===== config.mk =====
export PLATFORM = asap7
export DESIGN_NAME = fe_fifo_reader
export DESIGN_NICKNAME = d
export VERILOG_FILES = /design/src/rtl/fe_fifo_reader_pkg.sv /design/src/rtl/fe_fifo_reader.sv
export SDC_FILE = /design/constraint.sdc
export NUM_CORES = 1
export LEC_CHECK = 0
export BUFFER_PORTS_ARGS = -buffer_cell BUFx2_ASAP7_75t_R
export CORE_ASPECT_RATIO = 2
export CORE_MARGIN = 1
export CORE_UTILIZATION = 42
export CORNER = TC
export DETAILED_ROUTE_END_ITERATION = 10
export SETUP_SLACK_MARGIN = 20.0
export SLEW_MARGIN = 10
export SYNTH_ARGS = -nofsm -noshare
export SYNTH_HDL_FRONTEND = slang
export SYNTH_SLANG_ARGS = --single-unit

===== constraint.sdc =====
# times in ps, capacitances in fF
create_clock -name cwusb_clk -period 750 [get_ports cwusb_clk]
set_input_delay 37.5 -clock cwusb_clk [delete_from_list [all_inputs] [get_ports cwusb_clk]]
set_output_delay 37.5 -clock cwusb_clk [all_outputs]
set_load 1 [all_outputs]

===== src/rtl/fe_fifo_reader_pkg.sv =====
// Shared definitions for the front-end capture FIFO reader:
// FIFO command encodings, reader FSM states, saturating counter helper.
package fe_fifo_reader_pkg;

  // Command encodings must match the capture-side writer.
  typedef enum logic [1:0] {
    FE_FIFO_CMD_DATA = 2'd0,
    FE_FIFO_CMD_TIME = 2'd1,
    FE_FIFO_CMD_STAT = 2'd2,
    FE_FIFO_CMD_STRM = 2'd3
  } fe_cmd_e;

  typedef enum logic [1:0] {
    S_IDLE = 2'd0,
    S_POP  = 2'd1,
    S_HOLD = 2'd2
  } rd_state_e;

  localparam int unsigned FE_CMD_W  = 2;
  localparam int unsigned FE_STAT_W = 32;

  function automatic logic [FE_STAT_W-1:0] sat_inc(
    input logic [FE_STAT_W-1:0] v
  );
    return (&v) ? v : v + 32'd1;
  endfunction

endpackage


===== src/rtl/fe_fifo_reader.sv =====
// Front-end capture FIFO reader: pops {cmd,time,data} entries, rebuilds
// absolute times from per-entry deltas, emits events on a valid/ready port.
// Ports: cwusb_clk/reset_n (async low); I_fifo_dout/I_fifo_empty/O_fifo_rd
// FWFT FIFO read side; I_fifo_flush re-arm; O_ev_* event stream with
// I_ev_ready; O_time_wrap sticky wrap; O_idle; O_n_events/O_n_time_pkts
// counters, built only when FE_READER_STATS_EN is defined (else tied 0).
module fe_fifo_reader
  import fe_fifo_reader_pkg::*;
#(
  parameter int pTIMESTAMP_FULL_WIDTH = 16,
  parameter int pDATA_WIDTH           = 8,
  parameter int pABS_TIME_WIDTH       = 32
) (
  input  logic                       cwusb_clk,
  input  logic                       reset_n,
  input  logic [2+pTIMESTAMP_FULL_WIDTH+pDATA_WIDTH-1:0] I_fifo_dout,
  input  logic                       I_fifo_empty,
  output logic                       O_fifo_rd,
  input  logic                       I_fifo_flush,
  output logic                       O_ev_valid,
  input  logic                       I_ev_ready,
  output logic [1:0]                 O_ev_cmd,
  output logic [pABS_TIME_WIDTH-1:0] O_ev_time,
  output logic [pDATA_WIDTH-1:0]     O_ev_data,
  output logic                       O_time_wrap,
  output logic                       O_idle,
  output logic [31:0]                O_n_events,
  output logic [31:0]                O_n_time_pkts
);

  localparam int TW      = pTIMESTAMP_FULL_WIDTH;
  localparam int DW      = pDATA_WIDTH;
  localparam int AW      = pABS_TIME_WIDTH;
  localparam int SUM_W   = AW + 1;
  localparam int DAT_LSB = 0;
  localparam int TIM_LSB = DW;
  localparam int CMD_LSB = DW + TW;

  rd_state_e         state_q, state_d;
  logic              run_q;
  fe_cmd_e           cmd_q, cmd_d;
  logic [TW-1:0]     dt_q, dt_d;
  logic [DW-1:0]     dat_q, dat_d;
  logic [AW-1:0]     abs_q, abs_d;
  logic              wrap_q, wrap_d;
  logic              ev_valid_q, ev_valid_d;
  fe_cmd_e           ev_cmd_q, ev_cmd_d;
  logic [AW-1:0]     ev_time_q, ev_time_d;
  logic [DW-1:0]     ev_data_q, ev_data_d;

  logic              head_ok;
  logic              accept;
  logic              pop;
  logic              is_time;
  logic [SUM_W-1:0]  sum;

  always_comb begin
    // run_q keeps the pop strobe low until the first edge after reset.
    head_ok = run_q && !I_fifo_empty && !I_fifo_flush;
    accept  = ev_valid_q && I_ev_ready;
    is_time = (cmd_q == FE_FIFO_CMD_TIME);
    sum     = {1'b0, abs_q} + SUM_W'(dt_q);
    pop     = 1'b0;
    unique case (state_q)
      S_IDLE:  pop = head_ok;
      S_POP:   pop = head_ok && is_time;
      S_HOLD:  pop = head_ok && accept;
      default: pop = 1'b0;
    endcase
  end

  always_comb begin
    state_d    = state_q;
    cmd_d      = cmd_q;
    dt_d       = dt_q;
    dat_d      = dat_q;
    abs_d      = abs_q;
    wrap_d     = wrap_q;
    ev_valid_d = ev_valid_q;
    ev_cmd_d   = ev_cmd_q;
    ev_time_d  = ev_time_q;
    ev_data_d  = ev_data_q;

    if (pop) begin
      cmd_d = fe_cmd_e'(I_fifo_dout[CMD_LSB +: FE_CMD_W]);
      dt_d  = I_fifo_dout[TIM_LSB +: TW];
      dat_d = I_fifo_dout[DAT_LSB +: DW];
    end

    unique case (state_q)
      S_IDLE: begin
        if (pop) state_d = S_POP;
      end
      S_POP: begin
        abs_d = sum[AW-1:0];
        if (sum[AW]) wrap_d = 1'b1;
        if (is_time) begin
          state_d = pop ? S_POP : S_IDLE;
        end else begin
          ev_cmd_d   = cmd_q;
          ev_time_d  = sum[AW-1:0];
          ev_data_d  = dat_q;
          ev_valid_d = 1'b1;
          state_d    = S_HOLD;
        end
      end
      S_HOLD: begin
        if (accept) begin
          ev_valid_d = 1'b0;
          state_d    = pop ? S_POP : S_IDLE;
        end
      end
      default: state_d = S_IDLE;
    endcase

    // Flush wins over everything; the latched entry is dropped.
    if (I_fifo_flush) begin
      state_d    = S_IDLE;
      ev_valid_d = 1'b0;
      abs_d      = '0;
      wrap_d     = 1'b0;
    end
  end

  always_ff @(posedge cwusb_clk or negedge reset_n) begin
    if (!reset_n) begin
      state_q    <= S_IDLE;
      run_q      <= 1'b0;
      cmd_q      <= FE_FIFO_CMD_DATA;
      dt_q       <= '0;
      dat_q      <= '0;
      abs_q      <= '0;
      wrap_q     <= 1'b0;
      ev_valid_q <= 1'b0;
      ev_cmd_q   <= FE_FIFO_CMD_DATA;
      ev_time_q  <= '0;
      ev_data_q  <= '0;
    end else begin
      state_q    <= state_d;
      run_q      <= 1'b1;
      cmd_q      <= cmd_d;
      dt_q       <= dt_d;
      dat_q      <= dat_d;
      abs_q      <= abs_d;
      wrap_q     <= wrap_d;
      ev_valid_q <= ev_valid_d;
      ev_cmd_q   <= ev_cmd_d;
      ev_time_q  <= ev_time_d;
      ev_data_q  <= ev_data_d;
    end
  end

`ifdef FE_READER_STATS_EN
  logic [FE_STAT_W-1:0] n_ev_q, n_ev_d;
  logic [FE_STAT_W-1:0] n_tp_q, n_tp_d;

  always_comb begin
    n_ev_d = n_ev_q;
    n_tp_d = n_tp_q;
    if (accept) n_ev_d = sat_inc(n_ev_q);
    if (state_q == S_POP && is_time) n_tp_d = sat_inc(n_tp_q);
    if (I_fifo_flush) begin
      n_ev_d = '0;
      n_tp_d = '0;
    end
  end

  always_ff @(posedge cwusb_clk or negedge reset_n) begin
    if (!reset_n) begin
      n_ev_q <= '0;
      n_tp_q <= '0;
    end else begin
      n_ev_q <= n_ev_d;
      n_tp_q <= n_tp_d;
    end
  end

  assign O_n_events    = n_ev_q;
  assign O_n_time_pkts = n_tp_q;
`else
  assign O_n_events    = '0;
  assign O_n_time_pkts = '0;
`endif

  assign O_fifo_rd   = pop;
  assign O_ev_valid  = ev_valid_q;
  assign O_ev_cmd    = ev_cmd_q;
  assign O_ev_time   = ev_time_q;
  assign O_ev_data   = ev_data_q;
  assign O_time_wrap = wrap_q;
  assign O_idle      = (state_q == S_IDLE) && I_fifo_empty && !ev_valid_q;

endmodule

After elaboration in Yosys (flattened, before gate mapping)
Cells that the tools add are included.

Bits in registers: 105. Bits of input ports: 31. Output and inout port bits: 110. Logic and storage cells: 53.

$add $sub $neg: 1. Equal/unequal tests: 6. Mux-type cells: 16. Bitwise logic cells: 1. Reduce and logical (&&, ||, !) cells: 18.

Operator list (count): 32-bit 2-to-1 mux (2); 32-bit by 16-bit adder with 33-bit output (1); 3-bit != test, second input constant (3); 2-bit 2-to-1 mux (4); 1-bit logical AND (7); 1-bit 2-to-1 mux (7); 2-bit case mux with 3 select lines (1); 2-bit AND reduction (3); 2-bit by 1-bit equality test with 1-bit output, second input constant (2); 2-bit nonzero test (2); 1-bit zero test (3); 1-bit case mux with 3 select lines (1); 3-bit AND reduction (1); 3-bit nonzero test (1); 2-bit equality test, second input constant (1); 2-bit zero test (1); 1-bit case mux with 2 select lines (1); 1-bit NOT (1).

Depth between registers and ports, before layout
Gate-level depths: netlist (run 1).

Depth in word-level cells: 9. Mapped depth: 10. Depth with buffers taken out: 9.

Worst setup path after synthesis (run 1)
No wires, ideal clock.

Path type: register to register. Start point: reg dt_q[0]. End point: reg ev_time_q[28], in the netlist O_ev_time[28]. Setup time: 8.5 ps. Arrival time: 372.3 ps. Required time: 741.5 ps. Path slack: 369.2 ps. Cell stages (with the launch flop): 10. Buffers on the path: 0. Period minus slack after synthesis: 380.8 ps. Path through: DFFASRHQNx1 > NOR2x1 > FAx1 > MAJx2 > MAJx2 > OR3x1 > AO21x2 > AO21x2 > OR4x1 > OA211x2.

Word-level cells in the longest chain between the ends: 1.

RTL lines: start, declared (RTL line fe_fifo_reader.sv:42) `logic [TW-1:0] dt_q, dt_d;`; start signal, assigned (RTL line fe_fifo_reader.sv:142) `dt_q <= dt_d;`; 32-bit by 16-bit adder with 33-bit output (RTL line fe_fifo_reader.sv:62) `sum = {1'b0, abs_q} + SUM_W'(dt_q);`; end signal, assigned (RTL line fe_fifo_reader.sv:148) `ev_time_q <= ev_time_d;`; end, declared (RTL line fe_fifo_reader.sv:48) `logic [AW-1:0] ev_time_q, ev_time_d;`.

Every way passes these cells. A chain may end at the register's enable or synchronous reset.

Worst setup path after layout (run 1)
Start point: reg cmd_q[0]. End point: out O_fifo_rd.

Word-level cells in the longest chain between the ends: 3.

RTL lines: start, declared (RTL line fe_fifo_reader.sv:41) `fe_cmd_e cmd_q, cmd_d;`; start signal, assigned (RTL line fe_fifo_reader.sv:141) `cmd_q <= cmd_d;`; 2-bit by 1-bit equality test with 1-bit output (RTL line fe_fifo_reader.sv:61) `is_time = (cmd_q == FE_FIFO_CMD_TIME);`; 1-bit logical AND (RTL line fe_fifo_reader.sv:66) `S_POP: pop = head_ok && is_time;`; 1-bit case mux with 3 select lines (RTL line fe_fifo_reader.sv:64) `unique case (state_q)`; end, declared (RTL line fe_fifo_reader.sv:18) `output logic O_fifo_rd,`.

Every way passes these cells.

==> metrics.log, run 1 <==
[metrics] Peak Freq: 2290 MHz
[metrics] drc violations: 0
[metrics] outcome: complete, no violations
[metrics] dpl cell area: 111 um^2
[metrics] Final Wtd Congestion: 0.579
[metrics] cells traversed along the worst timing path: INVx1, AO21x1, AO32x1, AND4x1, BUFx6f, BUFx2
[metrics] Worst Max-Slew Pin Slew: 227 ps
[metrics] clock tree from TritonCTS: built
[metrics] post-place setup slack: 321 ps
[metrics] Nets: 951
[metrics] height of the die: 24.0 um
[metrics] synthesis-stage register bit count: 105
[metrics] number of input and output port buffers inserted: 76
[metrics] kind of cell with the highest combined delay on the critical path: simple AND/OR/NAND/NOR gates
[metrics] Power per Cell Area: 4490 nW/um^2
[metrics] biggest area contributors in the synthesized netlist: DFFASRHQNx1_ASAP7_75t_R, BUFx2_ASAP7_75t_R, OA21x2_ASAP7_75t_R, AO21x1_ASAP7_75t_R, XNOR2x2_ASAP7_75t_R
[metrics] stage delay of the slowest cell on the critical path: 112 ps
[metrics] Routed WL per cell: 1.96 um
[metrics] number of vias per cell: 6.22
[metrics] maximum clock skew at final layout: 4.61 ps
[metrics] type of the worst setup path: flop to output pin
[metrics] most frequently used cell type in the post-synthesis netlist: BUFx2_ASAP7_75t_R
[metrics] die footprint: 312 um^2
[metrics] layout-stage area growth over the synthesis result: 13.4%
[metrics] adder and majority gate portion of the synthesized area: 1.36%
[metrics] power consumption: 517 uW
[metrics] overall via count from detail_route: 6760
[metrics] type of element capturing the critical path: output pin
[metrics] Final Core Density: 48.0%
[metrics] Total Routed Length: 2130 um
[metrics] warning count from the yosys run: 1
[metrics] combinational family with the most area after synthesis: simple AND/OR/NAND/NOR gates
[metrics] primary flip-flop cell chosen by synthesis mapping: DFFASRHQNx1_ASAP7_75t_R
[metrics] maximum VDD drop: 2270 uV
[metrics] minimum period implied by the final worst setup slack: 437 ps
[metrics] number of levels the H-tree was split into: 3
[metrics] critical path launch point type: flop
[metrics] parity-gate share of the synthesized area counting xor and xnor cells: 8.14%
[metrics] via count of the first global-routing pass: 6565
[metrics] # fillers: 1339
[metrics] Avg Synthesized Cell Area: 0.136 um^2
[metrics] WP data arrival: 400 ps
[metrics] HPWL after detailed placement: 1580 um
[metrics] initial core utilization: 42.4%
[metrics] Die Width: 13.0 um
[metrics] global router's overall resource usage: 8.38%
[metrics] compound-cell area share of the yosys netlist: 19.4%
[metrics] DRT M2 WL: 709 um
[metrics] CTS resizes: 0
[metrics] number of optimization iterations in the first detailed-route pass: 4
[metrics] max-cap check violation count: 0
[metrics] Synth top cells by count: BUFx2_ASAP7_75t_R, DFFASRHQNx1_ASAP7_75t_R, INVx1_ASAP7_75t_R, AO21x1_ASAP7_75t_R, OA21x2_ASAP7_75t_R
[metrics] synthesized cell area: 102 um^2
[metrics] maximum root-to-sink buffer count: 2
[metrics] final critical-path setup slack: 313 ps
[metrics] clock latency on the worst-skew pair: 59 ps
[metrics] count of clock tree sinks: 105
[metrics] post-synthesis simple-gate area fraction: 20.2%
[metrics] peak fanout along the critical path: 21
[metrics] M4 WL post-DR: 204 um
[metrics] share of synthesized registers carrying an async set or reset: 100%
[metrics] wire length of the first global-routing pass: 3310 um
[metrics] post-route design area: 115 um^2
[metrics] required time worst endpoint: 713 ps
[metrics] I/O pin count: 141
[metrics] Setup-failing EPs final: 0
[metrics] critical-path cell with the highest stage delay: AND4x1_ASAP7_75t_R
[metrics] Crit path buffers/inverters: 3
[metrics] clock root buffer master: BUFx8_ASAP7_75t_R
[metrics] class of the most critical hold timing path: input port to asynchronous set/reset pin
[metrics] Synth top area share: 39.2%
[metrics] Yosys cell types: 38
[metrics] count of nets left with antenna violations after detail routing: 0
[metrics] GR Overflow Total: 0
[metrics] number of cells produced by synthesis: 748
[metrics] worst slew slack as a fraction of its limit: 29.1%
[metrics] RSZ-0062 raised after global routing: false
[metrics] detailed-routed wire length on M3: 1150 um
[metrics] number of DRC markers in iteration 0: 135
[metrics] register area share after synthesis: 39.2%
[metrics] ratio of cells with drive above 1 in the final layout: 33.3%
[metrics] final period utilization: 58.3%
[metrics] maximum number of pins on one net before global-route repair: 55
[metrics] Leakage: 76.6 nW
[metrics] clock edge transition at the registers on the reported setup and hold paths: 20 ps
[metrics] max layer used: M5
[metrics] floorplan core area: 240 um^2
[metrics] final-report max-slew violation count: 0
[metrics] worst reg2reg setup slack: 322 ps
[metrics] setup tns final: 0 ps
[metrics] # rows: 81
[metrics] cell taking the most area after synthesis: DFFASRHQNx1_ASAP7_75t_R
[metrics] number of antenna cells inserted: 0
[metrics] number of buffers created by CTS: 9
[metrics] total count of hold-check failures in the final report: 0
[stage by stage]
step | std cells | hold WS (ps)
after global placement | 1043 | 59.5
after floorplan | 916 | 16.3
after CTS | 1086 | 2.69
after detailed placement | 1043 | 59.6
after global routing | 1086 | 2.45
final | 1086 | 2.14
[cell usage in the layout, fill, tap and decap left out, types with 15 or more instances in the layout]
cell type	instances
AND2x2_ASAP7_75t_R	20
AND3x1_ASAP7_75t_R	21
AO21x1_ASAP7_75t_R	49
BUFx2_ASAP7_75t_R	105
DFFASRHQNx1_ASAP7_75t_R	105
INVx1_ASAP7_75t_R	70
NAND2x1_ASAP7_75t_R	47
NOR2x1_ASAP7_75t_R	34
OA211x2_ASAP7_75t_R	16
OA21x2_ASAP7_75t_R	50
OAI21x1_ASAP7_75t_R	15
OR2x2_ASAP7_75t_R	19
OR3x1_ASAP7_75t_R	39
OR4x1_ASAP7_75t_R	27
TIEHIx1_ASAP7_75t_R	106
TIELOx1_ASAP7_75t_R	64
XNOR2x2_ASAP7_75t_R	27
XOR2x2_ASAP7_75t_R	18
[metal layers]
layer | track usage, % | vias up
M7 | 0 | -
M5 | 2.48 | 0
M3 | 18.4 | 322
M1 | - | 2592
M2 | 16.3 | 3797
M4 | 3.54 | 49
M6 | 0 | 0
[area by class of cell]
type	count	area [um^2]	area share, %
clock inverter	4	0.350	0.304
sequential	105	39.8	34.6
clock buffer	12	1.79	1.56
tap	162	4.72	4.10
inverter	70	3.06	2.66
tie	170	7.44	6.46
multi-input combinational	454	49.8	43.3
timing repair buffer	109	8.11	7.04
[power by group]
part	internal [mW]	switching, mW	total [mW]
Combinational	0.106	0.0875	0.193
Sequential	0.184	0.0339	0.218
Clock	0.0475	0.0580	0.106
Total	0.338	0.179	0.517
[state kept, by name (all words and copies together), names as in the netlist]
name and flops:
O_ev_time 32, abs_q 32, dt_q 16, O_ev_data 8, dat_q 8, O_ev_cmd 2, cmd_q 2, state_q 2
O_ev_valid 1, O_time_wrap 1, run_q 1
[path summary, 6_finish.rpt]
check,start,end,depth (start not counted)
setup / recovery,cmd_q[0],O_fifo_rd,6
hold reg to reg,O_time_wrap,O_time_wrap,1
max in group asynchronous,reset_n,cmd_q[1],2
hold / removal,reset_n,O_ev_time[6],1
min in group cwusb_clk,I_fifo_empty,state_q[0],3
setup reg to reg,state_q[0],O_ev_time[31],7
[logic make-up after synthesis]
| kind of cell | count (synthesis) |
|---|---|
| AO/OA/AOI/OAI | 170 |
| adder cells (fa/ha/maj) | 10 |
| AND/OR/NAND/NOR | 223 |
| buffers and inverters | 187 |
| flip-flops | 105 |
| other | 2 |
| XOR/XNOR | 51 |
[repair_timing]
action                                  in CTS  in global routing
endpoints found under the hold margin       28                  0
setup buffers                                0                  0
endpoints found under the setup margin       0                  0
hold buffers                                27                  0
No activity file was read; power rests on OpenSTA's default activity.
==> run 2, diff against run 1 <==
Clock period 750 ps to 410 ps, I/O delays scaled along.
==> run 2 against run 1 <==
Effect of this change: die area stayed put; non-clock buffer count rose by 59; combinational power grew 99%; largest cell class unchanged.
==> metrics.log, run 2 (synthesized netlist as in run 1, its figures left out) <==
[metrics] wire length of the first global-routing pass: 3360 um (+1.5%)
[metrics] # fillers: 1296 (-3.2%)
[metrics] GR Overflow Total: 0 (unchanged)
[metrics] Leakage: 83.5 nW (+9.0%)
[metrics] maximum root-to-sink buffer count: 2 (unchanged)
[metrics] type of element capturing the critical path: flop
[metrics] kind of cell with the highest combined delay on the critical path: compound AO/OA/AOI/OAI gates
[metrics] number of DRC markers in iteration 0: 157 (+16%)
[metrics] final period utilization: 94.0%
[metrics] maximum number of pins on one net before global-route repair: 68 (+24%)
[metrics] global router's overall resource usage: 8.49% (+0.11 points)
[metrics] highest-count cells in the layout ignoring fill and taps: BUFx2_ASAP7_75t_R, TIEHIx1_ASAP7_75t_R, DFFASRHQNx1_ASAP7_75t_R, INVx1_ASAP7_75t_R, TIELOx1_ASAP7_75t_R
[metrics] count of clock tree sinks: 105 (unchanged)
[metrics] die footprint: 312 um^2 (unchanged)
[metrics] Crit path buffers/inverters: 0 (-3)
[metrics] worst setup path end: O_ev_time[28]
[metrics] Final Wtd Congestion: 0.571 (-1.4%)
[metrics] height of the die: 24.0 um (unchanged)
[metrics] setup tns final: 0 ps (unchanged)
[metrics] maximum VDD drop: 4400 uV (+94%)
[metrics] clock latency on the worst-skew pair: 58 ps (about the same)
[metrics] ratio of cells with drive above 1 in the final layout: 37.5% (+4.2 points)
[metrics] number of input and output port buffers inserted: 76 (unchanged)
[metrics] Worst Max-Slew Pin Slew: 225 ps (-2.18 ps)
[metrics] Die Width: 13.0 um (unchanged)
[metrics] Total Routed Length: 2160 um (+1.2%)
[metrics] outcome: complete, no violations
[metrics] Setup-failing EPs final: 0 (unchanged)
[metrics] number of antenna cells inserted: 0 (unchanged)
[metrics] Power per Cell Area: 8100 nW/um^2 (+80%)
[metrics] number of buffers created by CTS: 9 (unchanged)
[metrics] worst reg2reg setup slack: 25 ps (-297 ps)
[metrics] clock tree from TritonCTS: built
[metrics] clock edge transition at the registers on the reported setup and hold paths: 20 ps (about the same)
[metrics] cells traversed along the worst timing path: NOR2x1, FAx1, MAJx2, MAJx2, OR3x1, AO21x2, AO21x2, OR4x1, OA211x2
[metrics] critical path launch point type: flop
[metrics] stage delay of the slowest cell on the critical path: 65 ps (-47 ps)
[metrics] total count of hold-check failures in the final report: 0 (unchanged)
[metrics] max-cap check violation count: 0 (unchanged)
[metrics] via count of the first global-routing pass: 6623 (+0.88%)
[metrics] required time worst endpoint: 462 ps (-251 ps)
[metrics] Worst Hold Slack: 4.52 ps (+2.39 ps)
[metrics] count of nets left with antenna violations after detail routing: 0 (unchanged)
[metrics] critical-path cell with the highest stage delay: DFFASRHQNx1_ASAP7_75t_R
[metrics] Nets: 1010 (+6.2%)
[metrics] floorplan core area: 240 um^2 (unchanged)
[metrics] clock root buffer master: BUFx8_ASAP7_75t_R
[metrics] drc violations: 0 (unchanged)
[metrics] Routed WL per cell: 1.88 um (-4.0%)
[metrics] Setup crit start: dt_q[0]
[metrics] # rows: 81 (unchanged)
[metrics] final-report max-slew violation count: 0 (unchanged)
[metrics] peak fanout along the critical path: 7 (-67%)
[metrics] maximum clock skew at final layout: 3.77 ps (-0.843 ps)
[metrics] type of the worst setup path: flop to flop
[metrics] minimum period implied by the final worst setup slack: 385 ps
[metrics] layout-stage area growth over the synthesis result: 18.2%
[metrics] number of cells traversed by the worst register-to-register path: 9 (+2)
[metrics] Peak Freq: 2590 MHz
[metrics] class of the most critical hold timing path: input port to asynchronous set/reset pin
[metrics] number of gates on the worst path with buffers counted: 9 (+3)
[metrics] worst slew slack as a fraction of its limit: 29.8% (+0.68 points)
[metrics] number of vias per cell: 6.11 (-1.8%)
[metrics] I/O pin count: 141 (unchanged)
[metrics] RSZ-0062 raised after global routing: true
[metrics] FF-to-FF End: O_ev_time[28]
[metrics] reg-to-reg critical path startpoint: dt_q[0]
[metrics] WP data arrival: 437 ps (+37 ps)
[metrics] initial core utilization: 42.4% (unchanged)
[metrics] most common cell after layout, fill and taps aside: BUFx2_ASAP7_75t_R
[metrics] HPWL after detailed placement: 1630 um (+2.9%)
[metrics] number of optimization iterations in the first detailed-route pass: 3 (-1)
[metrics] DRT M2 WL: 743 um (+4.8%)
[metrics] M4 WL post-DR: 189 um (-7.4%)
[metrics] overall via count from detail_route: 6999 (+3.5%)
[metrics] number of levels the H-tree was split into: 3 (unchanged)
[metrics] detailed-routed wire length on M3: 1170 um (+1.2%)
run 2: changes by cell type in the layout (fill, tap and decap cells not counted), sizes merged:
| cell | previous run | this run |
|---|---|---|
| BUF | 121 | 180 |
run 2: final cells by class:
| class | count | area (um^2) | share of cell area [%] |
|---|---|---|---|
| Multi-Input combinational cell | 454 | 49.9 | 41.6 |
| Timing Repair Buffer | 168 | 12.8 | 10.7 |
| Clock inverter | 4 | 0.321 | 0.267 |
| Clock buffer | 12 | 1.92 | 1.60 |
| Inverter | 70 | 3.08 | 2.56 |
| Sequential cell | 105 | 39.8 | 33.2 |
| Tap cell | 162 | 4.72 | 3.94 |
| Tie cell | 170 | 7.44 | 6.20 |
run 2: repair_timing:
action / 4_1_cts / 5_1_grt
resized for setup: 0 / 2
pin swaps: 0 / 3
setup buffers: 1 / 1
endpoints found under the setup margin: 1 / 8
gates cloned: 0 / 0
hold buffers: 56 / 1
endpoints found under the hold margin: 43 / 1
run 2: worst min path at each step:
stage / startpoint / to / slack (ps) / cells after the start
after floorplan: reset_n / O_ev_cmd[0] / -0.7 / 0
after global placement: I_fifo_dout[3] / dat_q[3] / 45 / 2
after detailed placement: I_fifo_dout[4] / dat_q[4] / 45 / 2
after CTS: I_fifo_empty / state_q[0] / 0.2 / 4
after global routing: reset_n / O_ev_time[6] / 4 / 2
final: reset_n / O_ev_time[8] / 5 / 2
run 2: per-stage QoR:
| stage | util [%] | power [mW] | setup WS [ps] | std cells | cell area [um^2] |
|---|---|---|---|---|---|
| after floorplan | - | 0.681 | 29.2 | 916 | 109 |
| after global placement | 47.3 | 0.769 | 26.6 | 1070 | 113 |
| final | 50.0 | 0.972 | 24.5 | 1145 | 120 |
| after CTS | 50.0 | 0.979 | 20.4 | 1143 | 120 |
| after global routing | 50.0 | 1.01 | 15.4 | 1145 | 120 |
| after detailed placement | 47.3 | 0.770 | 23.3 | 1070 | 113 |
run 2: where the power goes:
part,total (mW),internal [mW],switching [mW]
clock,0.201,0.0942,0.107
combinational,0.385,0.207,0.177
sequential,0.386,0.337,0.0489
total,0.972,0.639,0.333
run 2: layer usage:
layer	vias to the layer above	part of all wire [%]	global-route usage [%]
M7	-	0	0
M6	0	0	0
M5	0	2.5	2.48
M4	45	8.8	3.22
M3	327	54	18.5
M2	3916	34	17.0
M1	2711	-	-
